<file path="config.mk">
export PLATFORM = asap7
export DESIGN_NAME = alu_wide_sequencer
export DESIGN_NICKNAME = d
export VERILOG_FILES = /design/src/rtl/alu_seq_pkg.sv /design/src/rtl/alu_seq_opmap.sv /design/src/rtl/alu_wide_sequencer.sv
export SDC_FILE = /design/constraint.sdc
export NUM_CORES = 1
export LEC_CHECK = 0
export BUFFER_PORTS_ARGS = -buffer_cell BUFx2_ASAP7_75t_R
export CAP_MARGIN = 10
export CORE_MARGIN = 1
export CORE_UTILIZATION = 54
export CORNER = BC
export DETAILED_ROUTE_END_ITERATION = 6
export PLACE_DENSITY = 0.83
export SYNTH_ARGS = -nofsm -noshare
export SYNTH_HDL_FRONTEND = slang
export SYNTH_SLANG_ARGS = --single-unit
</file>
<file path="constraint.sdc">
# times in ps, capacitances in fF
create_clock -name clk -period 620 [get_ports clk]
set_input_delay 93 -clock clk [delete_from_list [all_inputs] [get_ports clk]]
set_output_delay 93 -clock clk [all_outputs]
set_load 5 [all_outputs]
</file>
<file path="src/rtl/alu_seq_pkg.sv">
// alu_seq_pkg: shared ALU command codes, sequencer opcodes, states and flag positions
package alu_seq_pkg;
    localparam int REGISTER_LEN = 32;
    localparam int CMD_W = 4;
    localparam logic [CMD_W-1:0] AND_EXE = 4'd0;
    localparam logic [CMD_W-1:0] EOR_EXE = 4'd1;
    localparam logic [CMD_W-1:0] ADC_EXE = 4'd5;
    localparam logic [CMD_W-1:0] ORR_EXE = 4'd12;
    localparam logic [CMD_W-1:0] MOV_EXE = 4'd13;
    localparam logic [CMD_W-1:0] MVN_EXE = 4'd15;
    localparam int FLAG_Z = 3;
    localparam int FLAG_C = 2;
    localparam int FLAG_N = 1;
    localparam int FLAG_V = 0;
    typedef enum logic [2:0] {
        SEQ_OP_ADD = 3'd0,
        SEQ_OP_SUB = 3'd1,
        SEQ_OP_AND = 3'd2,
        SEQ_OP_ORR = 3'd3,
        SEQ_OP_EOR = 3'd4,
        SEQ_OP_MOV = 3'd5,
        SEQ_OP_MVN = 3'd6,
        SEQ_OP_ILL = 3'd7
    } seq_op_e;
    typedef enum logic [1:0] {ST_IDLE, ST_LO, ST_HI, ST_DONE} seq_state_e;
    function automatic logic op_legal(input logic [2:0] op);
        return op != SEQ_OP_ILL;
    endfunction
endpackage

</file>
<file path="src/rtl/alu_seq_opmap.sv">
// alu_seq_opmap: maps (op, pass) to ALU command, operand-B inversion and carry-in source
// Ports: op (sequencer opcode), pass (0 = low word, 1 = high word) ->
//   command, inv_b (invert B for subtract), cin_init (constant carry-in),
//   chain (carry-in comes from the low-pass carry)
module alu_seq_opmap
    import alu_seq_pkg::*;
(
    input  logic [2:0]       op,
    input  logic             pass,
    output logic [CMD_W-1:0] command,
    output logic             inv_b,
    output logic             cin_init,
    output logic             chain
);
    logic arith;
    always_comb begin
        arith    = op == SEQ_OP_ADD || op == SEQ_OP_SUB;
        command  = arith ? ADC_EXE :
                   op == SEQ_OP_AND ? AND_EXE :
                   op == SEQ_OP_ORR ? ORR_EXE :
                   op == SEQ_OP_EOR ? EOR_EXE :
                   op == SEQ_OP_MVN ? MVN_EXE : MOV_EXE;
        inv_b    = op == SEQ_OP_SUB;
        cin_init = op == SEQ_OP_SUB && !pass;
        chain    = arith && pass;
    end
endmodule

</file>
<file path="src/rtl/alu_wide_sequencer.sv">
// alu_wide_sequencer: runs 64-bit ops on the shared 32-bit ALU as a low pass then a high pass
// Ports: clk, rst (async active-high); req_* valid/ready request (op, wide, a, b);
//   resp_* valid/ready response (result, flags {Z,C,N,V}, err for illegal op);
//   alu_in1/alu_in2/alu_command/alu_cin drive the ALU, alu_out/alu_status come back.
// Optional: define ALU_SEQ_BYPASS_EN to run req_wide=0 requests as a single 32-bit pass.
module alu_wide_sequencer
    import alu_seq_pkg::*;
#(
    parameter int REG_LEN = REGISTER_LEN,
    parameter int CMD_LEN = CMD_W
) (
    input  logic                 clk,
    input  logic                 rst,
    input  logic                 req_valid,
    output logic                 req_ready,
    input  logic [2:0]           req_op,
    input  logic                 req_wide,
    input  logic [2*REG_LEN-1:0] req_a,
    input  logic [2*REG_LEN-1:0] req_b,
    output logic                 resp_valid,
    input  logic                 resp_ready,
    output logic [2*REG_LEN-1:0] resp_result,
    output logic [3:0]           resp_flags,
    output logic                 resp_err,
    output logic [REG_LEN-1:0]   alu_in1,
    output logic [REG_LEN-1:0]   alu_in2,
    output logic [CMD_LEN-1:0]   alu_command,
    output logic                 alu_cin,
    input  logic [REG_LEN-1:0]   alu_out,
    input  logic [3:0]           alu_status
);
    seq_state_e             state, state_nxt;
    logic [2:0]             op_q;
    logic [2*REG_LEN-1:0]   a_q, b_q, res_q;
    logic [3:0]             flags_q;
    logic                   err_q, c_lo, z_lo, narrow_q, narrow_req;
    logic                   pass, busy, accept;
    logic [CMD_W-1:0]       cmd;
    logic                   inv_b, cin_init, chain;
    logic [REG_LEN-1:0]     a_half, b_half;

`ifdef ALU_SEQ_BYPASS_EN
    assign narrow_req = !req_wide;
`else
    logic unused_wide;
    assign narrow_req  = 1'b0;
    assign unused_wide = req_wide;
`endif

    alu_seq_opmap u_opmap (
        .op       (op_q),
        .pass     (pass),
        .command  (cmd),
        .inv_b    (inv_b),
        .cin_init (cin_init),
        .chain    (chain)
    );

    always_comb begin
        pass        = state == ST_HI;
        busy        = state == ST_LO || state == ST_HI;
        accept      = state == ST_IDLE && req_valid;
        state_nxt   = state == ST_IDLE ? (req_valid ? (op_legal(req_op) ? ST_LO : ST_DONE) : ST_IDLE) :
                      state == ST_LO   ? (narrow_q ? ST_DONE : ST_HI) :
                      state == ST_HI   ? ST_DONE :
                      resp_ready       ? ST_IDLE : ST_DONE;
        a_half      = pass ? a_q[2*REG_LEN-1:REG_LEN] : a_q[REG_LEN-1:0];
        b_half      = (pass ? b_q[2*REG_LEN-1:REG_LEN] : b_q[REG_LEN-1:0]) ^ {REG_LEN{inv_b}};
        alu_in1     = busy ? a_half : '0;
        alu_in2     = busy ? b_half : '0;
        alu_command = busy ? CMD_LEN'(cmd) : CMD_LEN'(MOV_EXE);
        alu_cin     = busy && (cin_init || (chain && c_lo));
        req_ready   = state == ST_IDLE;
        resp_valid  = state == ST_DONE;
        resp_result = res_q;
        resp_flags  = flags_q;
        resp_err    = err_q;
    end

    always_ff @(posedge clk or posedge rst) begin
        if (rst) begin
            state    <= ST_IDLE;
            op_q     <= '0;
            a_q      <= '0;
            b_q      <= '0;
            narrow_q <= 1'b0;
            res_q    <= '0;
            flags_q  <= '0;
            err_q    <= 1'b0;
            c_lo     <= 1'b0;
            z_lo     <= 1'b0;
        end else begin
            state <= state_nxt;
            // Clearing on accept gives the illegal-op response its zero result/flags.
            if (accept) begin
                op_q     <= req_op;
                a_q      <= req_a;
                b_q      <= req_b;
                narrow_q <= narrow_req;
                err_q    <= !op_legal(req_op);
                res_q    <= '0;
                flags_q  <= '0;
            end
            if (state == ST_LO) begin
                res_q[REG_LEN-1:0] <= alu_out;
                c_lo               <= alu_status[FLAG_C];
                z_lo               <= alu_status[FLAG_Z];
                if (narrow_q)
                    flags_q <= alu_status;
            end
            if (state == ST_HI) begin
                res_q[2*REG_LEN-1:REG_LEN] <= alu_out;
                flags_q <= {z_lo & alu_status[FLAG_Z], alu_status[FLAG_C],
                            alu_status[FLAG_N], alu_status[FLAG_V]};
            end
        end
    end
endmodule

</file>
==> results of run 1 <==
[flip-flops by register name, indices dropped and copies added, names as in the netlist]
signal / flops
resp_err: 1
op_q: 3
z_lo: 1
resp_flags: 4
state: 2
c_lo: 1
b_q: 64
a_q: 64
resp_result: 64
[stage by stage]
step	util (%)	hold slack [ps]
floorplan	-	47.8
global placement	66.2	48.2
detailed placement	66.2	48.6
CTS	68.6	31.7
global route	68.6	29.3
finish	68.6	34.3
[routing by layer]
metal	global-route usage, %	vias up	wire length (um)
M4	5.13	180	545
M5	4.39	0	216
M3	19.4	863	1390
M6	0	0	0
M7	0	-	0
M2	26.4	5588	1070
M1	-	3754	-
[kinds of logic after synthesis]
group	after synthesis
flops	204
buf+inv	152
compound gates	273
xor+xnor	65
fa+ha+maj	1
other cells	1
simple gates	215
[worst max-delay path: stages, from the launching register on]
cell and delay, ps:
DFFASRHQNx1 55, INVx1 14, AND3x2 86, BUFx3 49
XNOR2x2 30, AO22x1 19, BUFx2 21
[final timing paths]
path,from,endpoint,cells after the start
setup / recovery,op_q[0]$_DFFE_PP0P_,alu_in2[24],6
hold / removal,alu_status[0],resp_flags[0]$_DFFE_PP0P_,2
setup reg to reg,state[0]$_DFF_PP0_,a_q[44]$_DFFE_PP0P_,4
hold reg to reg,z_lo$_DFFE_PP0P_,resp_flags[3]$_DFFE_PP0P_,2
max in group asynchronous,rst,a_q[47]$_DFFE_PP0P_,3
min in group asynchronous,rst,resp_result[59]$_DFFE_PP0P_,2
[power breakdown]
| part | internal [W] | total (W) | leakage [nW] | switching [W] |
|---|---|---|---|---|
| Combinational | 0.000870 | 0.00176 | 60.7 | 0.000895 |
| Clock | 0.000259 | 0.000431 | 5.44 | 0.000172 |
| Sequential | 0.000848 | 0.00102 | 24.5 | 0.000172 |
| Total | 0.00198 | 0.00322 | 90.6 | 0.00124 |
[cells in the mapped netlist, types with 2 or more instances]
cell type,n
BUFx6f,7
BUFx4f,19
AND2x2,3
OAI22x1,33
AO21x1,20
XNOR2x2,64
OR2x2,2
NAND2x1,133
OA21x2,134
BUFx2,30
INVx1,77
AO22x1,24
AO21x2,50
OR3x1,2
DFFASRHQNx1,204
AND3x1,71
AO22x2,8
BUFx3,18
[placed cells by master, fill, tap and decap left out]
cell	count
AO22x2	8
XNOR2x2	64
AND3x1	70
INVx2	1
OR3x1	2
INVx1	76
BUFx3	6
OA211x2	1
BUFx12	1
OA21x2	134
OAI21x1	1
AO32x1	1
TIEHIx1	204
OR2x2	2
BUFx6f	3
MAJx2	1
AND2x4	1
BUFx2	316
AO21x2	50
NAND2x1	131
DFFASRHQNx1	204
NOR2x1	1
AOI21x1	1
INVx3	1
AO21x1	20
AND4x1	1
OAI22x1	33
NAND2x2	3
BUFx4	3
XOR2x2	1
AND3x2	1
AO22x1	24
BUFx8	31
AND2x2	3
[layout make-up]
cell class	instances	area share [%]
flip-flops and latches	204	42.3
multi-input cells	554	32.7
repair buffers	319	12.9
tie cells	204	4.88
clock buffers	41	3.50
well taps	120	1.91
inverters	78	1.89
==> impl_metrics.py, run 1 <==
metrics = {
    "sta": {
        "max_freq_mhz": 2170,
        "hold_viol_final": 0,
        "setup_viol": 0,
        "rsz0062_at_grt": "no",
        "fin_tns_setup_ps": 0,
        "slew_violations": 0,
        "finalCriticalPeriod_ps": 461,
        "setup_slack_ps": 159,
        "tightest_slew_ps": 205,
        "fin_skew_ps": 4.69,
        "period_share_pct": 74.3,
        "relSlewSlack_pct": 35.8,
    },
    "layout": {
        "antennaDiodeCount": 0,
        "register_area_um2": 77.3,
        "fill_cells": 1385,
        "multi_input_area_um2": 59.7,
        "final_area_um2": 183,
        "final-instance-count-excl-fill": 1520,
        "area_delta_synth_final_pct": 24.1,
        "layout.nets": 1557,
        "drive_above_1_share_pct": 45.1,
    },
    "grt": {
        "grt_pass1_wl_mm": 4.99,
        "grt_use_total_pct": 11.0,
        "grt_pass1_vias": 9449,
        "grt_overflow": 0,
        "grt_max_degree": 112,
    },
    "flow_run": {
        "maxCapViolCount": 0,
    },
    "placed_design": {
        "dp.cells": 1479,
        "dp_slack_ps": 237,
        "dp.final_hpwl_mm": 2.24,
        "place_area_um2": 177,
        "gp_congestion": 0.566,
        "io_buffers": 310,
    },
    "floorplanning": {
        "die_width_um": 18.5,
        "die_h_um": 18.5,
        "rows": 60,
        "io_pins": 312,
        "coreArea_um2": 267,
        "dieArea_um2": 343,
        "start_util_pct": 55.3,
    },
    "detailed_routing": {
        "drt_iter0_drc": 308,
        "num_vias": 10400,
        "first_pass_iters": 4,
        "drc_errors": 0,
        "viasPerCell": 6.83,
        "ant_nets": 0,
        "wl_mm": 3.22,
        "wl_per_cell_um": 2.12,
    },
    "hold_path": {
        "hp-class": "input pin to flop",
    },
    "pwr": {
        "total_power_w": 0.00322,
        "p_per_area_mw_per_mm2": 17600,
        "ir_drop_mv": 11.0,
        "leakage_nw": 90.6,
    },
    "clock_tree": {
        "cts_resized": 0,
        "cts.sinks": 204,
        "numCtsBuffers": 24,
        "clk_path_buf_depth": 3,
        "clockRootBuffer": "BUFx4",
        "cts_hold_buf": 0,
        "cts_tree": "built",
        "insertion_delay_ps": 70,
        "cts_setup_buffers": 0,
        "path_clk_slew_ps": 12,
        "cts_max_level": 1,
    },
    "critical_path": {
        "worstSetupPathType": "flop to output pin",
        "start_kind": "flop",
        "reg2reg_slack_ps": 294,
        "critPathArrivalTime_ps": 368,
        "worst-path-max-fanout": 46,
        "critPathRequiredTime_ps": 527,
        "end_kind": "output pin",
    },
    "logic_synthesis": {
        "netlist_instances": 911,
        "yosys.area_share.adder_pct": 0.0890,
        "synth.distinct_cells": 30,
        "yosysWarningCount": 1,
        "synthXorXnorAreaFrac_pct": 7.07,
        "syn-cell-area_um2": 147,
        "ys_ff_latch": 204,
        "yosys.area.top_type_share_pct": 52.5,
        "synthArstFlopShare_pct": 100,
        "synth.largest_area_cell": "DFFASRHQNx1",
        "ys_seq_area_share_pct": 52.5,
        "synth_ff_type": "DFFASRHQNx1",
        "avgSynthCellArea_um2": 0.162,
        "synthTopCellsByArea": "DFFASRHQNx1, OA21x2, NAND2x1",
        "synthSimpleGateAreaFrac_pct": 12.8,
        "synth-compound-area-share_pct": 20.4,
        "synth_comb_area_leader": "compound AO/OA/AOI/OAI gates",
    },
    "run_status": {
        "status": "finished clean",
    },
}
Power figures use the tool's default switching activity.
==> run 2, diff against run 1 <==
ABC_AREA = 1   (was default)
CORE_UTILIZATION = 55   (was 54)
PLACE_DENSITY = 0.84   (was 0.83)
clock period = 430 ps   (was 620 ps; I/O delays follow)
==> run 2 against run 1 <==
Clock power grew 54%. Area after synthesis grew 8.5%. Sequential share of layout area shrank 3.2 points. Routed wire length grew 14%. Highest routed layer unchanged.
==> impl_metrics.py, run 2 <==
metrics = {
    "critical_path": {
        "critPathRequiredTime_ps": 366,
        "end_kind": "output pin",
        "critPathArrivalTime_ps": 329,
        "start_kind": "flop",
        "worst-path-max-fanout": 47,
        "worstSetupPathType": "flop to output pin",
    },
    "detailed_routing": {
        "drc_errors": 0,
        "wl_m2_mm": 1.20,
        "dr_wl_m3_mm": 1.75,
        "first_pass_iters": 4,
        "drt_iter0_drc": 204,
        "wl_mm": 3.67,
        "num_vias": 11800,
        "ant_nets": 0,
        "wl_per_cell_um": 2.10,
        "viasPerCell": 6.75,
        "wl_m4_um": 499,
    },
    "logic_synthesis": {
        "synth_common_cells": "DFFASRHQNx1, INVx1, NOR2x1",
        "ys_seq_area_share_pct": 48.3,
        "synthArstFlopShare_pct": 100,
        "synthTopCellsByArea": "DFFASRHQNx1, NOR2x1, AO22x1",
        "syn-cell-area_um2": 160,
        "yosysWarningCount": 1,
        "netlist_instances": 1114,
        "avgSynthCellArea_um2": 0.144,
        "yosys.area.top_type_share_pct": 48.3,
        "synth.largest_area_cell": "DFFASRHQNx1",
        "synth.most_common_cell": "DFFASRHQNx1",
        "ys_ff_latch": 204,
        "synth.distinct_cells": 23,
        "synth_ff_type": "DFFASRHQNx1",
    },
    "clock_tree": {
        "cts.sinks": 204,
        "numCtsBuffers": 25,
        "cts_max_level": 1,
        "clk_path_buf_depth": 3,
        "cts_hold_buf": 1,
        "cts_setup_buffers": 0,
        "path_clk_slew_ps": 13,
        "clockRootBuffer": "BUFx4",
        "cts_resized": 0,
        "cts_tree": "built",
        "insertion_delay_ps": 71,
    },
    "sta": {
        "hold_viol_final": 0,
        "max_freq_mhz": 2540,
        "tightest_slew_ps": 316,
        "relSlewSlack_pct": 1.32,
        "setup_viol": 0,
        "finalCriticalPeriod_ps": 394,
        "rsz0062_at_grt": "no",
        "fin_skew_ps": 4.38,
        "period_share_pct": 91.6,
        "slew_violations": 0,
        "fin_tns_setup_ps": 0,
        "setup_slack_ps": 36.3,
    },
    "floorplanning": {
        "io_pins": 312,
        "start_util_pct": 56.2,
        "coreArea_um2": 285,
        "dieArea_um2": 363,
        "rows": 62,
        "die_h_um": 19.1,
        "die_width_um": 19.1,
    },
    "pwr": {
        "p_per_area_mw_per_mm2": 24800,
        "total_power_w": 0.00491,
        "leakage_nw": 81.7,
        "ir_drop_mv": 9.97,
    },
    "layout": {
        "multi_input_area_um2": 66.1,
        "drive_above_1_share_pct": 24.7,
        "final_cell_mix": "BUFx2, DFFASRHQNx1, TIEHIx1, INVx1, NOR2x1",
        "layout_commonest_cell": "BUFx2",
        "layout.nets": 1777,
        "final-instance-count-excl-fill": 1746,
        "area_delta_synth_final_pct": 23.6,
        "antennaDiodeCount": 0,
        "final_util_pct": 69.5,
        "register_area_um2": 77.3,
        "fill_cells": 1429,
    },
    "grt": {
        "grt_max_degree": 113,
        "grt_overflow": 0,
        "grt_use_total_pct": 12.1,
        "grt_pass1_wl_mm": 5.71,
        "grt_pass1_vias": 10900,
    },
    "placed_design": {
        "io_buffers": 310,
        "dp.cells": 1690,
        "dp_slack_ps": 126,
        "dp.final_hpwl_mm": 2.61,
        "gp_congestion": 0.550,
    },
    "hold_path": {
        "hp-class": "input pin to flop",
    },
    "run_status": {
        "status": "finished clean",
    },
    "flow_run": {
        "maxCapViolCount": 0,
    },
}
-- run 2: cell types whose count changed in the layout (fill, tap and decap cells not counted), sizes merged, moves of 68 or more --
| cell | previous run | this run |
|---|---|---|
| AO22 | 32 | 100 |
| INV | 78 | 207 |
| NOR2 | 1 | 171 |
| OA21 | 134 | 0 |
| NAND2 | 134 | 8 |
| AOI21 | 1 | 97 |
-- run 2: final cells by class --
class,count,share of cell area [%]
multi-input cells,620,33.4
tie cells,204,4.51
flip-flops and latches,204,39.1
repair buffers,344,13.0
clock inverters,1,0.0369
clock buffers,43,3.48
well taps,124,1.83
inverters,206,4.61
-- run 2: power by group --
group	total, W	leakage [nW]	switching (W)	internal (W)
Combinational	0.00276	52.4	0.00170	0.00105
Sequential	0.00149	23.3	0.000284	0.00121
Clock	0.000665	5.99	0.000256	0.000409
-- run 2: metrics by stage --
step | hold WS [ps] | instance area [um^2]
2_1_floorplan | 37.0 | 169
3_3_place_gp | 38.3 | 190
3_5_place_dp | 39.8 | 190
4_1_cts | 2.36 | 197
5_1_grt | -0.785 | 198
6_report | 4.47 | 198
-- run 2: cells by family (layout without fill, tap and decap cells) --
logic type | Yosys count | count (layout) | synth area share (%)
AOI/OAI and AO/OA | 400 | 400 | 27.6
buffers and inverters | 289 | 594 | 10.3
and+or+nand+nor | 219 | 219 | 13.6
DFF | 204 | 204 | 48.3
other | 1 | 204 | 0.0273
xor gates and xnor gates | 1 | 1 | 0.100
-- run 2: path summary, 6_finish.rpt --
path / start / end / slack (ps) / depth (start not counted)
max: state[1]$_DFF_PP0_ / alu_in2[4] / 36 / 7
min: req_a[26] / a_q[26]$_DFFE_PP0P_ / 4 / 2
max reg2reg: state[0]$_DFF_PP0_ / a_q[15]$_DFFE_PP0P_ / 113 / 5
min reg2reg: resp_err$_DFFE_PP0P_ / resp_err$_DFFE_PP0P_ / 40 / 1
max in group asynchronous: rst / b_q[8]$_DFFE_PP0P_ / 315 / 2
min in group asynchronous: rst / resp_result[53]$_DFFE_PP0P_ / 12 / 2
-- run 2: metal layers --
| metal | part of all wire, % | GRT usage, % | up-vias |
|---|---|---|---|
| M2 | 33 | 26.9 | 6303 |
| M3 | 48 | 24.0 | 880 |
| M1 | - | - | 4383 |
| M4 | 14 | 4.68 | 223 |
| M5 | 6.1 | 4.07 | 0 |
| M7 | 0 | 0 | - |
| M6 | 0 | 0 | 0 |
-- run 2: worst max-delay path, stage by stage (launching register included) --
cell and delay [ps]:
DFFASRHQNx1 43, BUFx3 29, INVx2 19, BUFx3 45
AOI21x1 18, OAI21x1 16, AOI21x1 13, BUFx2 26
==> run 3, diff against run 2 <==
clock period = 410 ps   (was 430 ps; I/O delays follow)
==> run 3 against run 2 <==
Register-to-register slack got worse by 11 ps. Sequential share of layout area is 1.4 points lower. Power rose by 4.3%. Global-route usage up 0.34 points. Routed wire length up 5.8%. Final cell count is 5.8% higher. Flip-flop and latch count is the same. Non-clock buffer count grew 102. Worst hold slack worse by 0.96 ps. Combinational power up 5%.
==> impl_metrics.py, run 3 (synthesis results as in run 2) <==
metrics = {
    "layout": {
        "layout.nets": 1878,
        "final_util_pct": 72.0,
        "layout_commonest_cell": "BUFx2",
        "drive_above_1_share_pct": 29.1,
        "antennaDiodeCount": 0,
        "area_delta_synth_final_pct": 28.1,
        "multi_input_area_um2": 66.1,
        "final_cell_mix": "BUFx2, DFFASRHQNx1, TIEHIx1, INVx1, NOR2x1",
        "final-instance-count-excl-fill": 1848,
        "fill_cells": 1334,
        "register_area_um2": 77.3,
    },
    "pwr": {
        "combPwrFrac_pct": 56.8,
        "p_sw_w": 0.00238,
        "p_seq_share_pct": 30.6,
        "swShare_pct": 46.4,
        "internal-power_w": 0.00275,
        "ir_drop_mv": 12.3,
        "clkPwrFrac_pct": 12.6,
        "leakage_nw": 85.9,
        "p_per_area_mw_per_mm2": 25000,
    },
    "detailed_routing": {
        "wl_per_cell_um": 2.10,
        "ant_nets": 0,
        "viasPerCell": 6.80,
        "drt_iter0_drc": 311,
        "drc_errors": 0,
        "first_pass_iters": 4,
        "num_vias": 12600,
        "wl_mm": 3.89,
    },
    "floorplanning": {
        "start_util_pct": 56.2,
        "rows": 62,
        "die_width_um": 19.1,
        "coreArea_um2": 285,
        "die_h_um": 19.1,
        "io_pins": 312,
        "dieArea_um2": 363,
    },
    "grt": {
        "top_usage_layer": "M2",
        "use_m4_pct": 4.52,
        "grt_use_total_pct": 12.4,
        "grt_pass1_vias": 11400,
        "grt_max_degree": 103,
        "grt_overflow": 0,
        "grt_use_m3_pct": 25.1,
        "grtUsagem2_pct": 27.2,
        "grt_pass1_wl_mm": 5.90,
    },
    "clock_tree": {
        "insertion_delay_ps": 70,
        "cts_max_level": 1,
        "clk_path_buf_depth": 3,
        "cts_setup_buffers": 0,
        "path_clk_slew_ps": 13,
        "cts_tree": "built",
        "clockRootBuffer": "BUFx4",
        "cts.sinks": 204,
        "numCtsBuffers": 24,
    },
    "hold_path": {
        "hp-start": "req_b[28]",
        "hp-class": "input pin to flop",
        "hold_depth": 2,
    },
    "sta": {
        "setup_slack_ps": 21.7,
        "hold_viol_final": 0,
        "relSlewSlack_pct": 43.2,
        "fin_skew_ps": 3.67,
        "period_share_pct": 94.7,
        "tightest_slew_ps": 182,
        "setup_viol": 0,
        "fin_tns_setup_ps": 0,
        "max_freq_mhz": 2580,
        "finalCriticalPeriod_ps": 388,
        "slew_violations": 0,
        "rsz0062_at_grt": "no",
    },
    "placed_design": {
        "dp.final_hpwl_mm": 2.60,
        "gp_congestion": 0.584,
        "dp.cells": 1689,
        "dp_slack_ps": 104,
        "io_buffers": 310,
    },
    "critical_path": {
        "reg2reg_from": "state[0]$_DFF_PP0_",
        "worst-path-max-fanout": 45,
        "reg2reg_depth": 5,
        "worstSetupPathType": "flop to output pin",
        "start_kind": "flop",
        "critPathArrivalTime_ps": 327,
        "startpoint": "state[0]$_DFF_PP0_",
        "end_kind": "output pin",
        "critPathRequiredTime_ps": 349,
    },
    "flow_run": {
        "maxCapViolCount": 0,
    },
    "run_status": {
        "status": "finished clean",
    },
}
-- run 3: worst max-delay path: stages (launching register included) --
cell,delay (ps)
DFFASRHQNx1,70
NAND2x2,52
INVx2,51
AO22x1,41
BUFx2,21
-- run 3: final cells by class --
cell class | instances | area share [%]
multi-input cells | 620 | 32.2
inverters | 206 | 4.45
clock inverters | 3 | 0.107
clock buffers | 41 | 2.98
well taps | 124 | 1.76
repair buffers | 446 | 16.4
tie cells | 204 | 4.35
flip-flops and latches | 204 | 37.7
-- run 3: per-layer routing --
layer	routed length (um)	share of wire (%)	vias to the layer above
M1	-	-	4586
M2	1230	32	6697
M3	1890	49	1071
M5	240	6.2	2
M6	0	0	0
M4	518	13	219
M7	0	0	-
-- run 3: timing repair --
action	in CTS	in global routing
resized for setup	0	0
hold buffers	53	61
endpoints found under the hold margin	53	72
-- run 3: worst paths after layout --
| check | endpoint | slack (ps) |
|---|---|---|
| min | b_q[28]$_DFFE_PP0P_ | 4 |
| min reg2reg | resp_err$_DFFE_PP0P_ | 40 |
| max | alu_in1[0] | 22 |
| max reg2reg | a_q[36]$_DFFE_PP0P_ | 102 |
| min in group asynchronous | resp_result[22]$_DFFE_PP0P_ | 9 |
| max in group asynchronous | resp_result[6]$_DFFE_PP0P_ | 274 |
-- run 3: per-stage QoR --
step	total power (W)	cell area, um^2	hold WS [ps]
floorplan	0.00390	169	37.0
global placement	0.00441	190	38.3
detailed placement	0.00444	190	38.5
CTS	0.00510	200	0.0474
global route	0.00528	205	0.0287
finish	0.00512	205	3.51
-- run 3: power groups by stage --
stage / Clock [W] / Combinational, W / Sequential, W
after floorplan: 0 / 0.00235 / 0.00155
after detailed placement: 0 / 0.00286 / 0.00158
after CTS: 0.000650 / 0.00288 / 0.00157
final: 0.000648 / 0.00291 / 0.00157
after global placement: 0 / 0.00283 / 0.00158
after global routing: 0.000676 / 0.00302 / 0.00159
